$ cat src/rtl/csi2_pkt_ctrl.sv
// CSI-2 packet controller: parses short/long packet headers from the
// lane-merged word stream, emits payload with byte enables, and
// sequences the PHY sync search. All outputs are registered.
//
// Ports:
//   clk_i, rst_i (sync, active-high), enable_i
//   word_i/valid_i            : aligned word stream, lane 0 earliest byte
//   wait_for_sync_o           : re-arm PHY sync search
//   pkt_done_o                : one-cycle pulse at packet end or abort
//   header_valid_o, vc_o, dt_o, wc_o, ecc_o, long_o : decoded header
//   payload_o/_be_o/_valid_o/_last_o                 : payload stream
//   fs_o, fe_o, err_trunc_o, err_wc_o                : status pulses
module csi2_pkt_ctrl #(
  parameter int          DATA_LANES = 2,
  parameter logic [15:0] MAX_WC     = 16'd8192
) (
  input  logic                       clk_i,
  input  logic                       rst_i,
  input  logic                       enable_i,
  input  logic [DATA_LANES-1:0][7:0] word_i,
  input  logic                       valid_i,
  output logic                       wait_for_sync_o,
  output logic                       pkt_done_o,
  output logic                       header_valid_o,
  output logic [1:0]                 vc_o,
  output logic [5:0]                 dt_o,
  output logic [15:0]                wc_o,
  output logic [7:0]                 ecc_o,
  output logic                       long_o,
  output logic [DATA_LANES-1:0][7:0] payload_o,
  output logic [DATA_LANES-1:0]      payload_be_o,
  output logic                       payload_valid_o,
  output logic                       payload_last_o,
  output logic                       fs_o,
  output logic                       fe_o,
  output logic                       err_trunc_o,
  output logic                       err_wc_o
);

  typedef enum logic [2:0] {
    S_IDLE, S_SYNC, S_HEADER, S_DECODE,
    S_PAYLOAD, S_TRUNC, S_DONE
  } state_e;

  localparam logic [2:0]  DL3  = 3'(DATA_LANES);
  localparam logic [16:0] DL17 = 17'(DATA_LANES);

  state_e state_q, state_d;
  logic [2:0]       cnt_q, cnt_d, base;
  logic [3:0][7:0]  hdr_q, hdr_d, hdr_n;
  logic [16:0]      p_q, p_d, r_q, r_d;
  logic [16:0]      pcur, rcur, wc17;
  logic             pay_go;
  logic [5:0]       n_dt;
  logic [15:0]      n_wc;

  logic wait_q, wait_d, done_q, done_d;
  logic hv_q, hv_d, fs_q, fs_d, fe_q, fe_d;
  logic etr_q, etr_d, ewc_q, ewc_d;
  logic lng_q, lng_d, pv_q, pv_d, last_q, last_d;
  logic [1:0]  vc_q, vc_d;
  logic [5:0]  dt_q, dt_d;
  logic [15:0] wc_q, wc_d;
  logic [7:0]  ecc_q, ecc_d;
  logic [DATA_LANES-1:0][7:0] pay_q, pay_d;
  logic [DATA_LANES-1:0]      be_q, be_d;

  always_comb begin
    state_d = state_q;
    cnt_d   = cnt_q;
    hdr_d   = hdr_q;
    p_d     = p_q;
    r_d     = r_q;
    pay_go  = 1'b0;
    pcur    = p_q;
    rcur    = r_q;
    wc17    = {1'b0, wc_q};
    base    = (state_q == S_SYNC) ? 3'd0 : cnt_q;

    // header bytes land at their byte position, earliest lane first
    hdr_n = hdr_q;
    for (int k = 0; k < DATA_LANES; k++) begin
      if ((base + 3'(k)) < 3'd4)
        hdr_n[2'(base + 3'(k))] = word_i[k];
    end
    n_dt = hdr_n[0][5:0];
    n_wc = {hdr_n[2], hdr_n[1]};

    unique case (state_q)
      S_IDLE: begin
        if (enable_i) state_d = S_SYNC;
      end
      S_SYNC, S_HEADER: begin
        if (valid_i) begin
          hdr_d   = hdr_n;
          cnt_d   = base + DL3;
          state_d = ((base + DL3) >= 3'd4) ? S_DECODE
                                           : S_HEADER;
        end else if (state_q == S_HEADER) begin
          state_d = S_TRUNC;
        end
      end
      S_DECODE: begin
        if (!lng_q || wc_q > MAX_WC) begin
          state_d = S_DONE;
        end else begin
          // a word arriving now is already the first payload word
          pcur    = '0;
          rcur    = wc17 + 17'd2;
          p_d     = pcur;
          r_d     = rcur;
          state_d = S_PAYLOAD;
          pay_go  = valid_i;
        end
      end
      S_PAYLOAD: begin
        if (valid_i) pay_go  = 1'b1;
        else         state_d = S_TRUNC;
      end
      S_TRUNC: state_d = S_DONE;
      S_DONE:  state_d = S_SYNC;
      default: state_d = S_IDLE;
    endcase

    if (pay_go) begin
      p_d = pcur + DL17;
      r_d = (rcur > DL17) ? rcur - DL17 : '0;
      if (rcur <= DL17) state_d = S_DONE;
    end

    if (!enable_i) begin
      state_d = S_IDLE;
      cnt_d   = '0;
      hdr_d   = '0;
      p_d     = '0;
      r_d     = '0;
      pay_go  = 1'b0;
    end

    be_d   = '0;
    last_d = 1'b0;
    for (int k = 0; k < DATA_LANES; k++) begin
      be_d[k] = pay_go && ((pcur + 17'(k)) < wc17);
      if (pay_go && (pcur + 17'(k) + 17'd1) == wc17)
        last_d = 1'b1;
    end
    pv_d = |be_d;

    wait_d = (state_d == S_SYNC);
    done_d = (state_d == S_DONE);
    etr_d  = (state_d == S_TRUNC);
    hv_d   = (state_d == S_DECODE);
    fs_d   = hv_d && (n_dt == 6'h00);
    fe_d   = hv_d && (n_dt == 6'h01);
    ewc_d  = hv_d && (n_dt >= 6'h10) && (n_wc > MAX_WC);

    vc_d  = vc_q;
    dt_d  = dt_q;
    wc_d  = wc_q;
    ecc_d = ecc_q;
    lng_d = lng_q;
    if (hv_d) begin
      vc_d  = hdr_n[0][7:6];
      dt_d  = n_dt;
      wc_d  = n_wc;
      ecc_d = hdr_n[3];
      lng_d = (n_dt >= 6'h10);
    end
    pay_d = word_i;
    if (state_d == S_IDLE) begin
      vc_d  = '0;
      dt_d  = '0;
      wc_d  = '0;
      ecc_d = '0;
      lng_d = 1'b0;
      pay_d = '0;
    end
  end

  always_ff @(posedge clk_i) begin
    if (rst_i) begin
      state_q <= S_IDLE;
      cnt_q   <= '0;
      hdr_q   <= '0;
      p_q     <= '0;
      r_q     <= '0;
      wait_q  <= 1'b0;
      done_q  <= 1'b0;
      hv_q    <= 1'b0;
      fs_q    <= 1'b0;
      fe_q    <= 1'b0;
      etr_q   <= 1'b0;
      ewc_q   <= 1'b0;
      lng_q   <= 1'b0;
      pv_q    <= 1'b0;
      last_q  <= 1'b0;
      vc_q    <= '0;
      dt_q    <= '0;
      wc_q    <= '0;
      ecc_q   <= '0;
      pay_q   <= '0;
      be_q    <= '0;
    end else begin
      state_q <= state_d;
      cnt_q   <= cnt_d;
      hdr_q   <= hdr_d;
      p_q     <= p_d;
      r_q     <= r_d;
      wait_q  <= wait_d;
      done_q  <= done_d;
      hv_q    <= hv_d;
      fs_q    <= fs_d;
      fe_q    <= fe_d;
      etr_q   <= etr_d;
      ewc_q   <= ewc_d;
      lng_q   <= lng_d;
      pv_q    <= pv_d;
      last_q  <= last_d;
      vc_q    <= vc_d;
      dt_q    <= dt_d;
      wc_q    <= wc_d;
      ecc_q   <= ecc_d;
      pay_q   <= pay_d;
      be_q    <= be_d;
    end
  end

  assign wait_for_sync_o = wait_q;
  assign pkt_done_o      = done_q;
  assign header_valid_o  = hv_q;
  assign vc_o            = vc_q;
  assign dt_o            = dt_q;
  assign wc_o            = wc_q;
  assign ecc_o           = ecc_q;
  assign long_o          = lng_q;
  assign payload_o       = pay_q;
  assign payload_be_o    = be_q;
  assign payload_valid_o = pv_q;
  assign payload_last_o  = last_q;
  assign fs_o            = fs_q;
  assign fe_o            = fe_q;
  assign err_trunc_o     = etr_q;
  assign err_wc_o        = ewc_q;

endmodule

$ cat config.mk
export PLATFORM = ihp-sg13g2
export DESIGN_NAME = csi2_pkt_ctrl
export DESIGN_NICKNAME = d
export VERILOG_FILES = /design/src/rtl/csi2_pkt_ctrl.sv
export SDC_FILE = /design/constraint.sdc
export NUM_CORES = 1
export LEC_CHECK = 0
export BUFFER_PORTS_ARGS = -buffer_cell sg13g2_buf_1
export CAP_MARGIN = 20
export CELL_PAD_IN_SITES_DETAIL_PLACEMENT = 1
export CELL_PAD_IN_SITES_GLOBAL_PLACEMENT = 2
export CORE_UTILIZATION = 39
export DETAILED_ROUTE_END_ITERATION = 10
export HOLD_SLACK_MARGIN = 0.08
export PLACE_DENSITY_LB_ADDON = 0.3
export SKIP_CTS_REPAIR_TIMING = 1
export SLEW_MARGIN = 10
export SYNTH_ARGS = -nofsm -noshare
export SYNTH_HDL_FRONTEND = slang
export SYNTH_SLANG_ARGS = --single-unit
export TNS_END_PERCENT = 1
$ cat constraint.sdc
create_clock -name clk_i -period 2.2 [get_ports clk_i]
set_clock_uncertainty 0.15 [all_clocks]
set_input_delay 0.22 -clock clk_i [delete_from_list [all_inputs] [get_ports clk_i]]
set_output_delay 0.22 -clock clk_i [all_outputs]
set_load 0.005 [all_outputs]
==> impl_metrics.yaml, run 1 <==
outcome:
  outcome: "finished with violations"
  failed_checks: "max-fanout violations"
worst_setup_path:
  setup.worst_path.end_class: "flop"
  cp-start-kind: "flop"
  cpMostUsedCell: "buf_2"
  cp.required_ns: 2.31
  criticalPathCategory: "reg -> reg"
  crit_path_top_delay_cell: "dfrbpq_2"
  worst_path_largest_cell_delay_ns: 0.22
  critical_path_arrival_ns: 2.23
  worstPathCellList: "nor4_2, nand4_1, buf_2, a21oi_1, buf_2, buf_1, buf_2, nor2_1, xor2_1, nor3_1, nand3_1, nor4_2, a21o_1"
  maximum_net_fanout_on_the_critical_path: 8
timing:
  final_critical_path_time_including_i_o_delays_and_setup_ns: 2.12
  number_of_max_fanout_violations_in_the_final_report: 1
  worst_slew_margin_rel_pct: 79.4
  final-hold-violation-count: 0
  grt_setup_unrepaired: "true"
  post-route-worst-setup-slack_ns: 0.0819
  final_count_of_negative_setup_slack_endpoints: 0
  timing_worst_slew_pin_value_ns: 0.516
  post-route-period-util_pct: 96.3
  achievable-frequency_ghz: 0.472
  hold-worst-slack_ns: 0.0942
  timing.final.max_slew_violations: 0
power_and_ir_drop:
  p_per_area_mw_per_mm2: 331
  irDropWorstVdd_uv: 8730
  lkg_pwr_nw: 1220
  fin_total_pwr_mw: 6.67
route:
  detail-route-antenna-nets: 0
  drt_pass_1_iters: 4
  drt-initial-drc-count: 466
  drt-total-wl_um: 43600
  vias: 9007
  per_cell_routed_wire_length_um: 28.5
  drcViolationCount: 0
  post_drt_via_cell_ratio: 5.89
synth:
  synth_cells: 1165
  fraction_of_the_yosys_area_taken_by_sequential_cells_pct: 40.3
  ys.flop_type: "dfrbpq_1"
  synth_seq_cells: 132
  post_synth_main_area_contributors: "dfrbpq_1 40%, nand2_1 7.6%, nor2_1 7.4%"
  ys_warn_count: 1
  synth_top_cell_by_area: "dfrbpq_1"
  post_synth_num_cell_types: 34
  syn_area_per_cell_um2: 13.8
  post_synth_instance_area_mm2: 0.0161
  synth_top_area_share_pct: 40.3
clock_tree:
  max-clock-path-buffers: 3
  cts.sinks: 132
  cts_max_level: 5
  clk_root_buffer_cell: "buf_8"
  cts_made_buffers: 49
  clk-insertion-delay-late_ns: 0.37
  cts_tree: "done"
  clkSlewWorstSetupHoldPaths_ns: 0.03
global_route:
  global_route.usage.total_pct: 9.99
  via_count_of_the_first_global_routing_pass: 9369
  global_route.overflow_total: 0
  grt_pass1_wl_um: 66300
  antenna_found_initial: 0
  largest_net_degree_at_the_start_of_global_routing: 17
floorplanning:
  die_x_um: 238
  placement_rows: 53
  placeableCoreArea_mm2: 0.0406
  dieHeight_um: 238
  tapcell.inserted: 0
  floorplan.initialDensity_pct: 39.6
  ioPinCount: 80
  die_area_mm2: 0.0566
worst_hold_path:
  holdCritPathClass: "in -> reg"
finish:
  num_antenna_cells: 0
  net_total_in_the_final_layout: 1546
  post_route_cells_drive_above_1_share_pct: 7.00
  area_growth_syn_to_layout_pct: 25.4
  n_fill_cell: 2946
  final_core_utilization_pct: 49.6
flow_run:
  cap_viol_max_count: 0
placed_design:
  buffer_ports.inserted: 79
  routabilityCongestion: 0.509
  dp_hpwl_um: 34100
  pre_cts_ws_ns: -0.0127
-- routing by layer --
metal / wire length, um / GRT usage [%] / part of all wire [%] / vias up
Metal1: - / - / - / 4649
Metal2: 23400 / 24.7 / 54 / 4221
Metal3: 19200 / 15.9 / 44 / 137
Metal4: 963 / 0.289 / 2.2 / 0
Metal5: 0 / 0 / 0 / -
-- final timing paths --
check	from	endpoint	slack (ns)	cells past startpoint
min	enable_i	p_q[1]$_SDFF_PP0_	0.09	3
min reg2reg	r_q[16]$_SDFF_PP0_	r_q[16]$_SDFF_PP0_	0.13	2
max	wc_o[3]$_SDFFE_PP0P_	payload_last_o$_SDFF_PP0_	0.08	13
max reg2reg	wc_o[3]$_SDFFE_PP0P_	payload_last_o$_SDFF_PP0_	0.08	13
-- worst max-delay path, delay by kind of cell, from the launching register on --
family                    cells  cell delay (ns)
and+or+nand+nor               6             0.83
buffers and inverters         4             0.48
DFF                           1             0.22
AOI/OAI and AO/OA             2             0.21
xor gates and xnor gates      1             0.12
-- cells in the mapped netlist, types with 13 or more instances --
library cell  number
nand2_1          169
nor2_1           163
dfrbpq_1         132
a21oi_1           98
buf_1             71
nor3_1            68
o21ai_1           60
xnor2_1           55
inv_1             36
nand3_1           35
and2_1            30
mux2_1            29
a22oi_1           27
nor2b_1           27
nand4_1           21
buf_2             20
a221oi_1          18
nor4_1            18
nand2b_1          17
or2_1             13
-- flip-flops by register name, indices dropped and copies added, names as in the netlist, 2 cells and up --
register / cells
hdr_q: 32
p_q: 17
r_q: 17
payload_o: 16
wc_o: 16
ecc_o: 8
dt_o: 6
cnt_q: 3
state_q: 3
payload_be_o: 2
vc_o: 2
-- power breakdown --
part	switching [mW]	internal, mW	total [mW]
registers	0.00772	3.29	3.29
logic	0.179	0.0907	0.270
clock network	0.948	2.16	3.11
total	1.13	5.53	6.67
-- through the flow --
stage / area, um^2 / cells / TNS [ns]
4_1_cts: 19600 / 1497 / -0.0335
2_1_floorplan: 17000 / 1296 / 0
6_report: 20100 / 1528 / 0
3_3_place_gp: 18100 / 1444 / 0
5_1_grt: 20100 / 1528 / -0.115
3_5_place_dp: 18100 / 1444 / -0.0147
-- cell families after synthesis --
| group | count (synthesis) | share of synthesized area (%) |
|---|---|---|
| simple gates | 587 | 30.7 |
| xor+xnor | 66 | 5.97 |
| buf+inv | 135 | 6.40 |
| other cells | 1 | 0.0452 |
| flops | 132 | 40.3 |
| mux | 29 | 3.28 |
| compound gates | 215 | 13.3 |
-- placed cells by master (no fill, tap or decap), drive strengths merged, types with 6 or more instances in the layout --
master	count
mux2	29
nor4	20
nand3b	6
nor2	164
xor2	11
o21ai	60
inv	40
a21o	11
buf	310
nor3	68
nand4	21
tiehi	132
nand2	169
a22oi	27
a221oi	18
xnor2	55
dlygate4sd3	17
dfrbpq	132
a21oi	99
nor2b	27
nand2b	17
nand3	35
or2	13
and2	30
-- final cells by class --
class	count	area (um^2)	share of cell area, %
inverter	36	196	0.973
multi-input combinational	897	8670	43.1
sequential	132	6470	32.2
timing repair buffer	278	2310	11.5
tie	132	958	4.76
clock inverter	4	21.8	0.108
clock buffer	49	1500	7.47
Power figures use the tool's default switching activity.
==> inputs of run 2 (changes only) <==
CORE_ASPECT_RATIO = 1.5   (was unset)
CORE_UTILIZATION = 40   (was 39)
CTS_BUF_LIST = sg13g2_buf_4 sg13g2_buf_8   (was unset)
==> run 2 against run 1 <==
Effect of this change: the run still ends with max-fanout violations unresolved; critical endpoint is now payload_valid_o$_SDFF_PP0_; sequential power barely moved; clock-buffer cell count did not move; critical path type unchanged; hold slack improved by 0.020 ns.
==> impl_metrics.yaml, run 2 (synthesized netlist as in run 1, its figures left out) <==
route:
  drt-metal2-wl_um: 26800
  maxUsedRoutingLayer: "Metal5"
  drt-initial-drc-count: 739
  drt_pass_1_iters: 5
  vias: 9411
  drcViolationCount: 0
  drt-total-wl_um: 45300
  detail-route-antenna-nets: 0
  post_drt_via_cell_ratio: 6.19
  dr_wl_metal3_um: 15300
  route.metal4.wl_um: 3300
  per_cell_routed_wire_length_um: 29.8
floorplanning:
  tapcell.inserted: 0
  placement_rows: 64
  floorplan.initialDensity_pct: 40.7
  ioPinCount: 80
  dieHeight_um: 280
  die_area_mm2: 0.0557
  placeableCoreArea_mm2: 0.0395
  die_x_um: 199
clock_tree:
  clk_root_buffer_cell: "buf_8"
  clkSlewWorstSetupHoldPaths_ns: 0.03
  cts_made_buffers: 49
  clk-insertion-delay-late_ns: 0.31
  cts_tree: "done"
  cts.sinks: 132
  cts_max_level: 5
  max-clock-path-buffers: 3
timing:
  achievable-frequency_ghz: 0.464
  final_critical_path_time_including_i_o_delays_and_setup_ns: 2.15
  timing.final.max_slew_violations: 0
  post-route-worst-setup-slack_ns: 0.0452
  grt_setup_unrepaired: "true"
  number_of_max_fanout_violations_in_the_final_report: 1
  worst_slew_margin_rel_pct: 84.1
  final-hold-violation-count: 0
  final.setup.tns_ns: 0
  timing_worst_slew_pin_value_ns: 0.399
  final_count_of_negative_setup_slack_endpoints: 0
  post-route-period-util_pct: 97.9
finish:
  instances_no_fill: 1520
  layout.cell_area.non_filler_mm2: 0.0197
  most_used_cells_in_the_layout_excluding_fill_and_tap_cells: "216 x buf_1, 169 x nand2_1, 161 x nor2_1"
  num_antenna_cells: 0
  final_common_cell: "buf_1"
  reg.largest.list: "hdr_q: 32 flops, p_q: 17 flops, r_q: 17 flops"
  area_growth_syn_to_layout_pct: 23.0
  n_fill_cell: 2876
  net_total_in_the_final_layout: 1538
  post_route_cells_drive_above_1_share_pct: 7.24
  largest_reg_flops: 32
  top_register: "hdr_q"
global_route:
  global_route.usage.total_pct: 10.8
  global_route.overflow_total: 0
  largest_net_degree_at_the_start_of_global_routing: 17
  antenna_found_initial: 0
  via_count_of_the_first_global_routing_pass: 9299
  grt_pass1_wl_um: 67200
power_and_ir_drop:
  fin_total_pwr_mw: 6.03
  irDropWorstVdd_uv: 17100
  power.share.clock_pct: 40.8
  seqPwrFrac_pct: 54.7
  p_per_area_mw_per_mm2: 305
  internal-power_mw: 5.01
  comb_power_share_pct: 4.5
  lkg_pwr_nw: 1180
  power_switching_share_pct: 16.9
  power.net_switching_mw: 1.02
worst_setup_path:
  cp.required_ns: 2.23
  r2r-start: "state_q[0]$_SDFF_PP0_"
  setup.worst_path.end_class: "flop"
  critical_path.startpoint: "state_q[0]$_SDFF_PP0_"
  maximum_net_fanout_on_the_critical_path: 8
  cp-start-kind: "flop"
  cp-endpoint: "payload_valid_o$_SDFF_PP0_"
  reg2reg_depth: 11
  regToRegSetupSlack_ns: 0.05
  criticalPathCategory: "reg -> reg"
  critical_path_arrival_ns: 2.18
  timing.rr.end: "payload_valid_o$_SDFF_PP0_"
placed_design:
  routabilityCongestion: 0.491
  cell_count_after_placement: 1440
  dp_hpwl_um: 36300
  buffer_ports.inserted: 79
  pre_cts_ws_ns: -0.0731
  dpl-instance-area_mm2: 0.0181
outcome:
  outcome: "finished with violations"
  failed_checks: "max-fanout violations"
worst_hold_path:
  holdCritPathClass: "in -> reg"
flow_run:
  cap_viol_max_count: 0
## run 2: cell types whose count changed in the layout (fill, tap and decap cells not counted), moves of 2 or more
cell	delta
buf_8	+18
buf_16	-16
dlygate4sd3_1	-2
buf_4	+2
buf_1	-11
## run 2: power groups by stage
stage | combinational, mW | clock (mW) | sequential (mW)
floorplan | 0.146 | 0 | 3.32
global placement | 0.245 | 0 | 3.32
detailed placement | 0.248 | 0 | 3.32
CTS | 0.250 | 2.49 | 3.29
global route | 0.303 | 2.61 | 3.30
finish | 0.271 | 2.46 | 3.30
## run 2: cell type report
| cell class | count | area, um^2 | share of cell area [%] |
|---|---|---|---|
| tie | 132 | 958 | 4.85 |
| timing repair buffer | 270 | 2280 | 11.6 |
| clock inverter | 4 | 21.8 | 0.110 |
| clock buffer | 49 | 1160 | 5.85 |
| sequential | 132 | 6470 | 32.8 |
| inverter | 36 | 196 | 0.993 |
| multi-input combinational | 897 | 8660 | 43.8 |
## run 2: worst max-delay path, cell delays in order, from the launching register on
cell      delay [ns]
dfrbpq_2        0.22
nand3b_1        0.16
or3_1           0.24
a21o_2          0.18
buf_8           0.10
buf_4           0.09
o21ai_1         0.04
nor3_1          0.05
a221oi_1        0.35
a221oi_1        0.16
a22oi_1         0.20
nand2b_1        0.09
## run 2: per-layer routing
layer / vias up / GRT usage, %
Metal1: 4640 / -
Metal2: 4407 / 31.3
Metal3: 362 / 12.9
Metal4: 2 / 1.26
Metal5: - / 0
## run 2: worst min-delay path by stage
stage | startpoint | endpoint | slack (ns) | cells after the start
2_1_floorplan | r_q[16]$_SDFF_PP0_ | r_q[16]$_SDFF_PP0_ | 0.10 | 2
3_3_place_gp | r_q[16]$_SDFF_PP0_ | r_q[16]$_SDFF_PP0_ | 0.12 | 2
3_5_place_dp | r_q[16]$_SDFF_PP0_ | r_q[16]$_SDFF_PP0_ | 0.13 | 2
4_1_cts | word_i[7] | payload_o[7]$_SDFF_PP0_ | -0.01 | 2
5_1_grt | enable_i | hdr_q[3]$_SDFFE_PP0P_ | 0.11 | 3
6_report | enable_i | hdr_q[3]$_SDFFE_PP0P_ | 0.11 | 3
## run 2: through the flow
step | util (%) | hold slack (ns)
CTS | 48.8 | -0.0131
finish | 50.0 | 0.114
global route | 50.0 | 0.106
global placement | 45.8 | 0.120
detailed placement | 45.8 | 0.128
floorplan | - | 0.105
==> inputs of run 3 (changes only) <==
CORE_ASPECT_RATIO = unset   (was 1.5)
==> run 3 against run 2 <==
Effect of this change: the flow still finishes with violations (max-fanout violations); fmax down 1.7%; clock-buffer cell count did not move; die area down 0.52%; largest power group unchanged; highest routed layer unchanged.
==> impl_metrics.yaml, run 3 (synthesized netlist as in run 1, its figures left out) <==
global_route:
  antenna_found_initial: 0
  grt_pass1_wl_um: 67200
  via_count_of_the_first_global_routing_pass: 9504
  largest_net_degree_at_the_start_of_global_routing: 17
  global_route.overflow_total: 0
  global_route.usage.total_pct: 10.5
timing:
  grt_setup_unrepaired: "true"
  final-hold-violation-count: 0
  timing.final.max_slew_violations: 0
  hold-worst-slack_ns: 0.128
  achievable-frequency_ghz: 0.456
  post-route-period-util_pct: 99.6
  worst_slew_margin_rel_pct: 83.6
  timing_worst_slew_pin_value_ns: 0.410
  final_critical_path_time_including_i_o_delays_and_setup_ns: 2.19
  number_of_max_fanout_violations_in_the_final_report: 1
  final_count_of_negative_setup_slack_endpoints: 0
  post-route-worst-setup-slack_ns: 0.00803
worst_setup_path:
  crit_path_top_delay_cell: "dfrbpq_1"
  buffers_and_inverters_on_the_worst_path: 3
  worstPathCellList: "nor4_2, nand4_1, buf_1, a21o_2, buf_2, buf_1, and2_1, a221oi_1, nor3_1, a221oi_1, a22oi_1, nand2b_1"
  setup.worst_path.end_class: "flop"
  worst_path_largest_cell_delay_ns: 0.25
  cp-start-kind: "flop"
  criticalPathCategory: "reg -> reg"
  critical_path_arrival_ns: 2.23
  maximum_net_fanout_on_the_critical_path: 8
  path_delay_family: "compound AO/OA/AOI/OAI gates"
  cp.required_ns: 2.23
finish:
  n_fill_cell: 2868
  most_used_cells_in_the_layout_excluding_fill_and_tap_cells: "224 x buf_1, 169 x nand2_1, 161 x nor2_1"
  final_core_utilization_pct: 49.9
  num_antenna_cells: 0
  final_common_cell: "buf_1"
  largest_reg_flops: 32
  reg.largest.list: "hdr_q: 32 flops, p_q: 17 flops, r_q: 17 flops"
  seqCellArea_mm2: 0.00647
  area_growth_syn_to_layout_pct: 22.1
  multi_input_area_mm2: 0.00861
  top_register: "hdr_q"
  layout.cell_area.non_filler_mm2: 0.0196
  net_total_in_the_final_layout: 1533
  post_route_cells_drive_above_1_share_pct: 5.87
placed_design:
  buffer_ports.inserted: 79
  pre_cts_ws_ns: -0.0268
  dpl-instance-area_mm2: 0.0181
  dp_hpwl_um: 34800
  routabilityCongestion: 0.515
floorplanning:
  die_area_mm2: 0.0554
  dieHeight_um: 235
  die_x_um: 235
  tapcell.inserted: 0
  ioPinCount: 80
  placeableCoreArea_mm2: 0.0392
  floorplan.initialDensity_pct: 40.9
  placement_rows: 52
route:
  drt-total-wl_um: 43700
  drcViolationCount: 0
  dr_wl_metal3_um: 18600
  per_cell_routed_wire_length_um: 28.8
  detail-route-antenna-nets: 0
  route.metal4.wl_um: 1530
  drt-initial-drc-count: 508
  drt-metal2-wl_um: 23500
  maxUsedRoutingLayer: "Metal5"
  post_drt_via_cell_ratio: 6.02
  drt_pass_1_iters: 5
  vias: 9115
power_and_ir_drop:
  p_per_area_mw_per_mm2: 308
  fin_total_pwr_mw: 6.04
  irDropWorstVdd_uv: 13900
  lkg_pwr_nw: 1160
outcome:
  outcome: "finished with violations"
  failed_checks: "max-fanout violations"
clock_tree:
  cts_max_level: 5
  cts.sinks: 132
  clk-insertion-delay-late_ns: 0.30
  max-clock-path-buffers: 3
  clkSlewWorstSetupHoldPaths_ns: 0.03
  cts_made_buffers: 49
  clk_root_buffer_cell: "buf_8"
  cts_tree: "done"
worst_hold_path:
  holdCritPathClass: "reg -> reg"
flow_run:
  cap_viol_max_count: 0
[run 3: worst register-to-register path: cells and delay by family, from the launching register on]
kind | cells | stage delay (ns)
AO/OA/AOI/OAI | 4 | 0.69
buffers and inverters | 3 | 0.38
flip-flops | 1 | 0.25
AND/OR/NAND/NOR | 5 | 0.61
[run 3: metrics by stage]
stage               cells  setup TNS, ns
CTS                  1496         -0.318
detailed placement   1443        -0.0482
finish               1515              0
global route         1515         -0.481
global placement     1443              0
floorplan            1296              0
[run 3: final timing paths]
check / startpoint / endpoint / slack [ns] / cells past startpoint
max: wc_o[3]$_SDFFE_PP0P_ / payload_valid_o$_SDFF_PP0_ / 0.008 / 12
min: r_q[16]$_SDFF_PP0_ / r_q[16]$_SDFF_PP0_ / 0.13 / 2
max reg2reg: wc_o[3]$_SDFFE_PP0P_ / payload_valid_o$_SDFF_PP0_ / 0.008 / 12
min reg2reg: r_q[16]$_SDFF_PP0_ / r_q[16]$_SDFF_PP0_ / 0.13 / 2
[run 3: routing by layer]
layer,global-route usage [%],up-vias
Metal5,0,-
Metal4,0.393,4
Metal3,16.2,213
Metal2,26.5,4273
Metal1,-,4625
[run 3: power breakdown]
part	switching, mW	internal [mW]	total (mW)
Combinational	0.180	0.0929	0.273
Sequential	0.00966	3.29	3.30
Clock	0.836	1.63	2.47
[run 3: cell type report]
class	instances	share of cell area, %
Multi-Input combinational cell	897	43.9
Sequential cell	132	33.0
Timing Repair Buffer	265	11.2
Clock buffer	49	5.90
Tie cell	132	4.89
Inverter	36	1.00
Clock inverter	4	0.111
